--- src/rtl/keccak_pad_ctrl.sv ---
// keccak_pad_ctrl: collects 32-bit message words into a 544-bit rate block
// (17 words) and applies Keccak multi-rate padding on the final word.
// Optional feature macro: KECCAK_PAD_FINAL_BIT_EN -- when defined, the
// closing pad bit (blk_data[7]) is forced to 1 on blocks that carry padding.
//
// state | meaning
// FILL  | accepting message words into slot wcnt
// PAD   | writing zero words into the remaining slots after a last word
// FULL  | block presented, held stable until blk_ack

module keccak_pad_ctrl (
    input  logic         clk,
    input  logic         rst_n,
    input  logic [31:0]  in_data,
    input  logic         in_valid,
    input  logic         in_last,
    input  logic [1:0]   in_bytes,
    output logic         in_ready,
    output logic [543:0] blk_data,
    output logic         blk_valid,
    output logic         blk_last,
    input  logic         blk_ack
);

    typedef enum logic [1:0] {
        FILL = 2'd0,
        PAD  = 2'd1,
        FULL = 2'd2
    } state_t;

    state_t      r_state;
    logic [4:0]  r_wcnt;
    logic [31:0] r_buf [17];
    logic        r_in_ready;
    logic        r_blk_valid;
    logic        r_blk_last;

    logic [31:0]  w_last_word;
    logic [543:0] w_flat;

    // Keep the first in_bytes bytes of the final word and append the 0x01 pad byte.
    always_comb begin
        w_last_word = 32'h0100_0000;
        case (in_bytes)
            2'd0: w_last_word = 32'h0100_0000;
            2'd1: w_last_word = {in_data[31:24], 24'h01_0000};
            2'd2: w_last_word = {in_data[31:16], 16'h0100};
            2'd3: w_last_word = {in_data[31:8], 8'h01};
            default: w_last_word = 32'h0100_0000;
        endcase
    end

    // Word 0 occupies the most significant 32 bits of the block.
    always_comb begin
        w_flat = '0;
        for (int i = 0; i < 17; i++) begin
            w_flat[543 - 32*i -: 32] = r_buf[i];
        end
    end

    // Control FSM: fill, pad, present; all outputs are registered flags.
    always_ff @(posedge clk or negedge rst_n) begin
        if (!rst_n) begin
            r_state     <= FILL;
            r_wcnt      <= 5'd0;
            r_in_ready  <= 1'b1;
            r_blk_valid <= 1'b0;
            r_blk_last  <= 1'b0;
            for (int i = 0; i < 17; i++) begin
                r_buf[i] <= 32'h0;
            end
        end else begin
            case (r_state)
                FILL: begin
                    if (in_valid) begin
                        r_buf[r_wcnt] <= in_last ? w_last_word : in_data;
                        if (r_wcnt == 5'd16) begin
                            // Slot 16 completes the block whether or not it is last.
                            r_state     <= FULL;
                            r_in_ready  <= 1'b0;
                            r_blk_valid <= 1'b1;
                            r_blk_last  <= in_last;
                        end else begin
                            r_wcnt <= r_wcnt + 5'd1;
                            if (in_last) begin
                                r_state    <= PAD;
                                r_in_ready <= 1'b0;
                                r_blk_last <= 1'b1;
                            end
                        end
                    end
                end
                PAD: begin
                    r_buf[r_wcnt] <= 32'h0;
                    if (r_wcnt == 5'd16) begin
                        r_state     <= FULL;
                        r_blk_valid <= 1'b1;
                    end else begin
                        r_wcnt <= r_wcnt + 5'd1;
                    end
                end
                FULL: begin
                    if (blk_ack) begin
                        r_state     <= FILL;
                        r_wcnt      <= 5'd0;
                        r_in_ready  <= 1'b1;
                        r_blk_valid <= 1'b0;
                        r_blk_last  <= 1'b0;
                        for (int i = 0; i < 17; i++) begin
                            r_buf[i] <= 32'h0;
                        end
                    end
                end
                default: begin
                    r_state    <= FILL;
                    r_wcnt     <= 5'd0;
                    r_in_ready <= 1'b1;
                end
            endcase
        end
    end

    assign in_ready  = r_in_ready;
    assign blk_valid = r_blk_valid;
    assign blk_last  = r_blk_last;

`ifdef KECCAK_PAD_FINAL_BIT_EN
    // The closing pad10*1 bit lands in bit 7 and merges with any 0x01 already there.
    assign blk_data = w_flat | {536'd0, r_blk_last, 7'd0};
`else
    assign blk_data = w_flat;
`endif

endmodule

--- config.mk ---
export PLATFORM = ihp-sg13g2
export DESIGN_NAME = keccak_pad_ctrl
export DESIGN_NICKNAME = d
export VERILOG_FILES = /design/src/rtl/keccak_pad_ctrl.sv
export SDC_FILE = /design/constraint.sdc
export NUM_CORES = 1
export LEC_CHECK = 0
export BUFFER_PORTS_ARGS = -buffer_cell sg13g2_buf_4
export CAP_MARGIN = 5
export CORE_MARGIN = 35
export CORE_UTILIZATION = 50
export CTS_CLUSTER_SIZE = 7
export DETAILED_ROUTE_END_ITERATION = 10
export PLACE_DENSITY = 0.86
export SKIP_CTS_REPAIR_TIMING = 1
export SLEW_MARGIN = 30
export SYNTH_ARGS = -nofsm -noshare
export SYNTH_HDL_FRONTEND = slang
export SYNTH_SLANG_ARGS = --single-unit
--- constraint.sdc ---
create_clock -name clk -period 1.86 [get_ports clk]
set_input_delay 0.372 -clock clk [delete_from_list [all_inputs] [get_ports clk]]
set_output_delay 0.372 -clock clk [all_outputs]
set_load 0.02 [all_outputs]
Yosys cells after proc, flatten, opt, wreduce, memory -nomap -nowiden
Index checks and enable logic that the tools add are counted.
{ "word_totals": {"reg_bits": 554, "input_bits": 39, "elab_cells": 80} }
{ "op_classes": {"add_sub_neg": 1, "order_cmp": 2, "n_eq_ne": 10, "muxes": 31, "n_bitwise": 4, "n_reduce_logical": 10} }
{ "ops": {"columns": ["cell", "n"], "rows": [
  ["$pmux W544 S3", 1],
  ["$mux W544", 2],
  ["$and A544 B544 Y544", 1],
  ["$bwmux W544", 1],
  ["$not A544 Y544", 1],
  ["$demux W32 S5", 1],
  ["$pmux W32 S4", 1],
  ["$mux W32", 2],
  ["$mux W5", 3],
  ["$pmux W5 S3", 1],
  ["$reduce_and A4 Y1", 3],
  ["$mux W1", 10],
  ["$mux W2", 5],
  ["$eq A2 B2 Y1 const B", 3],
  ["$ge A6 B6 Y1 const B", 1],
  ["$lt A6 B1 Y1 const B", 1],
  ["$ne A2 B2 Y1 const B", 3],
  ["$not A5 Y6", 1],
  ["$pmux W1 S3", 2],
  ["$pmux W2 S3", 1],
  ["$add A5 B1 Y5 const B", 1],
  ["$eq A5 B5 Y1 const B", 1],
  ["$eq A2 B1 Y1 const B", 2],
  ["$logic_not A2 Y1", 2],
  ["other kinds (8)", 8]
]} }

Logic depth before layout (Yosys ltp)
Gate-level depths: netlist of the first run.
{ "depth": {"word_depth": 8, "mapped_depth": 10} }

Worst setup path after synthesis of the first run
Ideal clock, no wire load.
{ "synth_timing": {"path_type": "input-to-reg", "startpoint": "input port in_valid", "endpoint": "register r_buf, in the netlist blk_data[240]", "arrival_time_ns": 1.317, "required_ns": 1.738, "slack_ns": 0.421, "cell_stages": 10, "path_buffers": 6, "cell_sequence": "buf_8 -> or2_1 -> buf_8 -> a22oi_1 -> buf_8 -> buf_16 -> or3_1 -> buf_8 -> buf_16 -> mux2_1"} }
{ "synth_via": {"elab_chain_len": 2} }
{ "synth_lines": {"columns": ["element", "line", "text"], "rows": [
  ["start, declared", "15", "input logic in_valid,"],
  ["$ne A2 B2 Y1 (no line)", null, null],
  ["$reduce_and A3 Y1 (no line)", null, null],
  ["end signal, assigned by index", "76", "r_buf[r_wcnt] <= in_last ? w_last_word : in_data;"],
  ["end, declared", "33", "logic [31:0] r_buf [17];"]
]} }
No other way between the ends.
A chain may end at the register's enable or synchronous reset.

Final worst setup path of the first run
{ "layout_timing": {"startpoint": "register r_state[1]", "endpoint": "register r_buf, in the netlist blk_data[341]"} }
{ "layout_via": {"elab_chain_len": 3, "elab_cells_between_ends": 8, "classes_between": "eq/ne: 4; mux: 1; reduce/logical: 3"} }
{ "layout_lines": {"columns": ["element", "line", "text"], "rows": [
  ["start, declared", "31", "state_t r_state;"],
  ["start signal, assigned", "64", "r_state <= FILL;"],
  ["start signal, assigned", "79", "r_state <= FULL;"],
  ["start signal, assigned", "86", "r_state <= PAD;"],
  ["$eq A2 B2 Y1, or another cell as far along", "73", "case (r_state)"],
  ["$ne A2 B2 Y1 (no line) / $reduce_bool A3 Y1 (equally long branches)", null, null],
  ["$reduce_and A3 Y1 (no line)", null, null]
]} }
Several ways; a longest one is shown, not always the timed one.

==> impl_metrics.csv, run 1 <==
group,metric,value,unit
run_status,outcome,"complete, but fails checks",
run_status,violations,"fanout limit",
synthesis,synth_cells,2019,
timing,setup_violations,0,
cts,clockBufferDepth,3,
place,placedInstanceArea,55300,µm²
detailed_routing,viasPerCell,6.38,
detailed_routing,dr_wl_metal3,65.6,mm
global_routing,grt_pass1_vias,19400,
global_routing,grt_usage,11.8,%
timing,drv_fanout,1,
min_path,hold_class,"input port to register",
die,core_area,92500,µm²
power,p_leak,2660,nW
synthesis,yosysSeqAreaShare,57.9,%
timing,maxSlewViolCount,0,
worst_setup_path,crit_path_max_fanout,8,
layout,area.growth.synth_to_final,27.5,%
power,power_density,838,nW/µm²
detailed_routing,wl,132,mm
global_routing,gr-total-overflow,0,
timing,fin_skew,0.0133,ns
detailed_routing,postRouteAntennaNets,0,
run,maxCapViolations,0,
synthesis,ys_ff_latch,554,
global_routing,grt_antenna_before_repair,0,
worst_setup_path,r2r_slack,0.12,ns
synthesis,ys.flop_type,"dfrbpq_1",
power,ir_drop,10.8,mV
synthesis,ys_warn_count,1,
cts,root_buffer,"buf_16",
worst_setup_path,critPathMostFrequentCell,"buf_1",
layout,layout.nets,2933,
worst_setup_path,end_kind,"register",
timing,max_freq,0.575,GHz
global_routing,grt_pass1_wl,183,mm
detailed_routing,firstDrtPassIters,4,
timing,finalCriticalPeriod,1.74,ns
timing,setup_ws,0.120,ns
synthesis,synth_cell_types,33,
layout,n_antenna_cell,0,
detailed_routing,drc,0,
cts,numCtsBuffers,97,
synthesis,syn_avg_cell_area,23.2,µm²
die,io_pins,586,
detailed_routing,vias,18500,
synthesis,syn_area,46800,µm²
detailed_routing,wl_metal4,3.34,mm
detailed_routing,wl_per_cell,45.7,µm
place,place_hpwl,104,mm
worst_setup_path,arrival,1.95,ns
die,die_area,141000,µm²
place,place_ws,-0.0909,ns
worst_setup_path,worstPathRequired,2.07,ns
die,fp.dieH,376,µm
timing,relSlewSlack,83.0,%
die,rows,80,
timing,worst_pin_slew,0.426,ns
cts,clk_pin_slew,0.02,ns
die,well_tap_count,0,
place,gp_congestion,0.649,
cts,tritoncts,"built",
timing,hold_viol_final,0,
power,total_power,50.0,mW
worst_setup_path,start_kind,"register",
layout,layout_commonest_cell,"buf_4",
layout,final_area,59700,µm²
worst_setup_path,crit_type,"register to register",
synthesis,syn_nets,2058,
worst_setup_path,path_cells,"xor2_1 -> nor2_2 -> buf_1 -> and2_1 -> buf_1 -> mux2_1",
cts,cts_sinks,554,
place,port_buffers,585,
global_routing,grt_max_degree,17,
cts,clock_latency,0.34,ns
detailed_routing,wl_metal2,62.9,mm
die,die_x,376,µm
worst_setup_path,slowest_delay,0.29,ns
layout,final_cell_mix,"buf_4, dfrbpq_1, and2_1",
layout,drive_above_1_share,28.3,%
timing,rsz0062_at_grt,"false",
timing,fin_crit_sh,93.6,%
cts,cts_max_level,4,
worst_setup_path,slowest_stage,"buf_1",
die,initial_utilization,50.7,%
detailed_routing,drt-initial-drc-count,1110,
==> power by group <==
group	internal (mW)	switching, mW	total (mW)
sequential	21.7	1.85	23.5
combinational	7.55	7.56	15.1
clock	7.64	3.74	11.4
total	36.9	13.2	50.0
==> per-stage QoR <==
step	instances	utilization, %	TNS [ns]	hold WS (ns)
after floorplan	2019	-	0	0.311
after global routing	2894	64.6	0	0.177
after detailed placement	2795	59.8	-1.55	0.284
after CTS	2894	64.6	0	0.163
after global placement	2794	59.8	-0.849	0.281
final	2894	64.6	0	0.221
==> path summary, 6_finish.rpt <==
check | startpoint | endpoint | cells past startpoint
worst max-delay path | r_state[1]$_DFFE_PN0P_ | blk_data[341]$_DFFE_PN0P_ | 6
worst min-delay path | in_data[11] | blk_data[11]$_DFFE_PN0P_ | 3
worst max register to register | r_state[1]$_DFFE_PN0P_ | blk_data[341]$_DFFE_PN0P_ | 6
worst min register to register | blk_data[5]$_DFFE_PN0P_ | blk_data[5]$_DFFE_PN0P_ | 2
max in group asynchronous | rst_n | blk_data[494]$_DFFE_PN0P_ | 5
min in group asynchronous | rst_n | blk_data[192]$_DFFE_PN0P_ | 2
==> metal layers <==
metal	track usage, %	part of all wire [%]	up-vias
Metal5	0.0693	0.23	-
Metal4	0.251	2.5	17
Metal3	21.2	50	485
Metal2	26.1	48	9072
Metal1	-	-	8903
==> registers in the layout, summed over array words and instances, names as in the netlist <==
name	count
r_wcnt	5
in_ready	1
r_state	2
blk_valid	1
blk_last	1
blk_data	544
==> area by class of cell <==
type | count | area, µm²
fill | 4000 | 32800
sequential | 554 | 27100
multi-input combinational | 1238 | 16000
timing repair buffer | 995 | 12100
clock buffer | 98 | 4450
inverter | 8 | 43.5
clock inverter | 1 | 5.44
==> logic make-up (layout without fill, tap and decap cells) <==
kind of cell              Yosys count  in the layout  synth area share [%]
DFF                               554            554                  57.9
xor gates and xnor gates            1              1                0.0310
muxes                             514            514                  19.9
AOI/OAI and AO/OA                  54             54                  1.13
buffers and inverters             227           1102                  7.91
and+or+nand+nor                   669            669                  13.1
==> cell usage after synthesis (5+ instances only) <==
cell type / n / area, µm²
dfrbpq_1: 554 / 27100
and2_1: 546 / 4950
mux2_1: 514 / 9330
buf_8: 91 / 2150
buf_2: 53 / 481
buf_4: 41 / 595
nand2_1: 38 / 276
o21ai_1: 37 / 336
nand3_1: 31 / 281
buf_1: 29 / 210
nor2_1: 10 / 72.6
inv_1: 8 / 43.5
nand2b_1: 7 / 63.5
nor2b_1: 7 / 63.5
nor3_2: 7 / 114
a21oi_1: 6 / 54.4
buf_16: 5 / 227
nor4_2: 5 / 109
==> worst max-delay path: cells and delay by family (launching register included) <==
kind / cells / cell delay (ns)
buf+inv: 2 / 0.49
simple gates: 2 / 0.45
mux: 1 / 0.17
xor+xnor: 1 / 0.28
flops: 1 / 0.24
No activity file was read; power rests on OpenSTA's default activity.
==> run 2, diff against run 1 <==
PLACE_DENSITY = 0.9   (was 0.86)
clock period = 1.6 ns   (was 1.86 ns; I/O delays follow)
==> impl_metrics.csv, run 2 (synthesized netlist as in run 1, its figures left out) <==
group,metric,value,unit
run_status,outcome,"complete, but fails checks",
run_status,violations,"fanout limit",
detailed_routing,firstDrtPassIters,4,
die,well_tap_count,0,
timing,drv_fanout,1,
layout,layout.nets,2963,
detailed_routing,viasPerCell,6.56,
place,port_buffers,585,
global_routing,grt_usage,12.2,%
detailed_routing,drc,0,
layout,fill_cells,3756,
timing,hold_viol_final,0,
place,place_ws,-0.315,ns
detailed_routing,wl_per_cell,46.6,µm
layout,layout_commonest_cell,"buf_4",
die,die_x,376,µm
global_routing,gr-total-overflow,0,
timing,maxSlewViolCount,0,
timing,setup_ws,0.0344,ns
cts,root_buffer,"buf_16",
cts,cts_max_level,4,
global_routing,grt_antenna_before_repair,0,
detailed_routing,wl,136,mm
die,io_pins,586,
power,p_leak,2650,nW
timing,finalCriticalPeriod,1.57,ns
power,power_density,967,nW/µm²
power,ir_drop,8.89,mV
worst_setup_path,arrival,1.78,ns
worst_setup_path,crit_type,"register to register",
layout,largest_reg_flops,544,
cts,clockBufferDepth,3,
cts,tritoncts,"built",
layout,area.growth.synth_to_final,30.1,%
worst_setup_path,slowest_stage,"dfrbpq_1",
die,initial_utilization,50.7,%
timing,worst_pin_slew,0.347,ns
global_routing,grt_pass1_vias,20000,
timing,fin_skew,0.0136,ns
worst_setup_path,start_kind,"register",
global_routing,grt_pass1_wl,191,mm
worst_setup_path,slowest_delay,0.23,ns
timing,max_freq,0.639,GHz
timing,rsz0062_at_grt,"true",
min_path,hold_class,"input port to register",
layout,n_antenna_cell,0,
layout,instances_no_fill,2924,
cts,clk_pin_slew,0.02,ns
detailed_routing,vias,19200,
layout,multiInputGateArea,16000,µm²
layout,final_cell_mix,"buf_4, dfrbpq_1, and2_1",
run,maxCapViolations,0,
detailed_routing,drt-initial-drc-count,1234,
worst_setup_path,path_cells,"or2_1 -> a22oi_1 -> buf_1 -> nor3_1 -> buf_8 -> buf_2 -> mux2_1",
timing,fin_crit_sh,97.9,%
worst_setup_path,crit_path_max_fanout,8,
worst_setup_path,end_kind,"register",
cts,clock_latency,0.34,ns
layout,final_util,65.9,%
worst_setup_path,worstPathRequired,1.82,ns
die,fp.dieH,376,µm
die,core_area,92500,µm²
cts,cts_sinks,554,
global_routing,grt_max_degree,17,
die,rows,80,
place,gp_congestion,0.656,
cts,numCtsBuffers,97,
timing,relSlewSlack,86.1,%
timing,setup_violations,0,
detailed_routing,postRouteAntennaNets,0,
place,dp_cells,2824,
die,die_area,141000,µm²
layout,drive_above_1_share,29.8,%
layout,seq_area,27100,µm²
place,place_hpwl,106,mm
run 2: cell count changes in the layout (fill, tap and decap cells not counted), sizes merged:
cell	before	now
buf	1093	1123
run 2: final timing paths:
| path | from | end | slack, ns | cells after the start |
|---|---|---|---|---|
| worst max-delay path | r_state[0]$_DFFE_PN0P_ | blk_data[71]$_DFFE_PN0P_ | 0.03 | 7 |
| worst min-delay path | in_data[7] | blk_data[7]$_DFFE_PN0P_ | 0.17 | 3 |
| worst max register to register | r_state[0]$_DFFE_PN0P_ | blk_data[71]$_DFFE_PN0P_ | 0.03 | 7 |
| worst min register to register | blk_data[3]$_DFFE_PN0P_ | blk_data[3]$_DFFE_PN0P_ | 0.29 | 2 |
| max in group asynchronous | rst_n | blk_data[346]$_DFFE_PN0P_ | 0.65 | 4 |
| min in group asynchronous | rst_n | blk_data[139]$_DFFE_PN0P_ | 0.36 | 2 |
run 2: cell type report:
cell class	count	share of cell area, %
inverters	8	0.0714
multi-input cells	1238	26.2
repair buffers	1025	21.9
flip-flops and latches	554	44.5
clock inverters	1	0.00893
clock buffers	98	7.29
run 2: power breakdown:
group,switching (mW),internal [mW]
clock network,4.42,8.89
logic,9.03,9.29
registers,2.14,25.2
run 2: metal layers:
metal | global-route usage (%) | up-vias | wire, µm
Metal4 | 0.365 | 24 | 3740
Metal3 | 20.9 | 581 | 64700
Metal2 | 27.9 | 9609 | 67200
Metal5 | 0.155 | - | 530
Metal1 | - | 8965 | -
run 2: per-stage QoR:
stage	power (mW)	hold WS, ns	area [µm²]	TNS, ns
detailed placement	45.4	0.286	56500	-36.62
global route	60.7	0.0995	61000	-0.0742
floorplan	36.4	0.311	46800	0
global placement	44.8	0.280	56500	-0.541
finish	59.0	0.168	61000	0
CTS	58.9	0.0962	60900	-16.30
run 2: worst max-delay path, delay by kind of cell (launching register included):
family | cells | cell delay (ns)
AO/OA/AOI/OAI | 1 | 0.19
buffers and inverters | 3 | 0.46
flip-flops | 1 | 0.23
multiplexers | 1 | 0.19
AND/OR/NAND/NOR | 2 | 0.37
==> run 3, diff against run 2 <==
RECOVER_POWER = 100   (was unset)
==> impl_metrics.csv, run 3 (synthesized netlist as in run 1, its figures left out) <==
group,metric,value,unit
run_status,outcome,"complete, but fails checks",
run_status,violations,"fanout limit",
detailed_routing,wl,136,mm
layout,final_area,56900,µm²
place,dp_cells,2824,
worst_setup_path,cpLargestDelayFamily,"buffers and inverters",
cts,clockBufferDepth,3,
power,p_sw,15.3,mW
detailed_routing,postRouteAntennaNets,0,
worst_setup_path,end_kind,"register",
min_path,hold_class,"input port to register",
cts,cts_max_level,4,
cts,root_buffer,"buf_16",
power,seqPwrFrac,48.3,%
timing,fin_skew,0.0135,ns
place,gp_congestion,0.656,
detailed_routing,drt-initial-drc-count,1423,
die,die_x,376,µm
power,switching_share,27.4,%
timing,hold_viol_final,0,
global_routing,grt_pass1_wl,191,mm
die,die_area,141000,µm²
detailed_routing,vias,19200,
die,core_area,92500,µm²
worst_setup_path,crit_path_max_fanout,8,
power,power_density,985,nW/µm²
worst_setup_path,crit_type,"register to register",
run,maxCapViolations,0,
layout,largest_reg_flops,544,
detailed_routing,drc,0,
power,p_int,40.7,mW
timing,maxSlewViolCount,0,
place,place_ws,-0.315,ns
place,place_hpwl,106,mm
power,p_leak,2750,nW
global_routing,gr-total-overflow,0,
timing,hold_slack,0.168,ns
detailed_routing,wl_metal4,3.92,mm
layout,n_antenna_cell,0,
global_routing,grt_usage,12.2,%
worst_setup_path,path_cells,"or2_1 -> a22oi_1 -> buf_1 -> nor3_1 -> buf_8 -> buf_2 -> mux2_1",
timing,worst_pin_slew,0.363,ns
timing,finalCriticalPeriod,1.56,ns
detailed_routing,wl_metal2,66.8,mm
layout,area.growth.synth_to_final,21.5,%
timing,fin_crit_sh,97.6,%
worst_setup_path,slowest_delay,0.23,ns
place,placedInstanceArea,56500,µm²
worst_setup_path,worstPathRequired,1.82,ns
power,total_power,56.0,mW
die,rows,80,
cts,cts_sinks,554,
timing,setup_ws,0.0387,ns
power,combPwrFrac,27.9,%
layout,final_util,61.5,%
place,port_buffers,585,
global_routing,grt_antenna_before_repair,0,
worst_setup_path,r2r_slack,0.04,ns
timing,rsz0062_at_grt,"true",
worst_setup_path,arrival,1.78,ns
cts,clk_pin_slew,0.02,ns
cts,numCtsBuffers,97,
worst_setup_path,start_kind,"register",
detailed_routing,wl_per_cell,46.5,µm
global_routing,grt_pass1_vias,20000,
layout,instances_no_fill,2924,
timing,finalSetupTns,0,ns
layout,final_cell_mix,"buf_1, dfrbpq_1, and2_1",
worst_setup_path,slowest_stage,"dfrbpq_1",
power,power_frac_clock,23.7,%
power,ir_drop,13.9,mV
cts,tritoncts,"built",
layout,layout.nets,2963,
die,initial_utilization,50.7,%
timing,drv_fanout,1,
die,fp.dieH,376,µm
layout,layout_commonest_cell,"buf_1",
layout,drive_above_1_share,10.3,%
timing,setup_violations,0,
timing,relSlewSlack,85.5,%
detailed_routing,dr_wl_metal3,64.6,mm
worst_setup_path,cp.buffers_inverters,3,
die,well_tap_count,0,
global_routing,grt_max_degree,17,
timing,max_freq,0.640,GHz
detailed_routing,firstDrtPassIters,5,
die,io_pins,586,
detailed_routing,viasPerCell,6.57,
cts,clock_latency,0.34,ns
==> run 3: changes by cell type in the layout (fill, tap and decap cells not counted) <==
cell and delta:
buf_1 +570, buf_4 -553, buf_8 -2, buf_2 -15
==> run 3: final timing paths <==
path                                          from                         to  cells past startpoint
max reg2reg                 r_state[0]$_DFFE_PN0P_   blk_data[71]$_DFFE_PN0P_                      7
max                         r_state[0]$_DFFE_PN0P_   blk_data[71]$_DFFE_PN0P_                      7
max in group asynchronous                    rst_n  blk_data[451]$_DFFE_PN0P_                      4
min                                     in_data[7]    blk_data[7]$_DFFE_PN0P_                      3
min reg2reg                blk_data[3]$_DFFE_PN0P_    blk_data[3]$_DFFE_PN0P_                      2
min in group asynchronous                    rst_n  blk_data[477]$_DFFE_PN0P_                      2
==> run 3: metal layers <==
| layer | share of wire (%) | track usage [%] |
|---|---|---|
| Metal5 | 0.57 | 0.155 |
| Metal4 | 2.9 | 0.365 |
| Metal3 | 47 | 20.9 |
| Metal2 | 49 | 27.9 |
==> run 3: worst register-to-register path, delay by kind of cell (launching register included) <==
family	cells	stage delay, ns
muxes	1	0.19
AOI/OAI and AO/OA	1	0.19
buffers and inverters	3	0.46
DFF	1	0.23
and+or+nand+nor	2	0.37
==> run 3: layout make-up <==
type | instances | area [µm²]
fill | 4193 | 35600
sequential | 554 | 27100
multi-input combinational | 1238 | 16000
timing repair buffer | 1025 | 9250
clock buffer | 98 | 4450
inverter | 8 | 43.5
clock inverter | 1 | 5.44
==> run 3: power by group through the flow <==
| stage | sequential (mW) | clock, mW | combinational, mW |
|---|---|---|---|
| after global routing | 27.3 | 13.8 | 16.6 |
| final | 27.1 | 13.3 | 15.6 |
| after detailed placement | 27.3 | 0 | 18.1 |
| after global placement | 27.1 | 0 | 17.7 |
| after CTS | 27.3 | 13.3 | 18.3 |
| after floorplan | 28.9 | 0 | 7.44 |
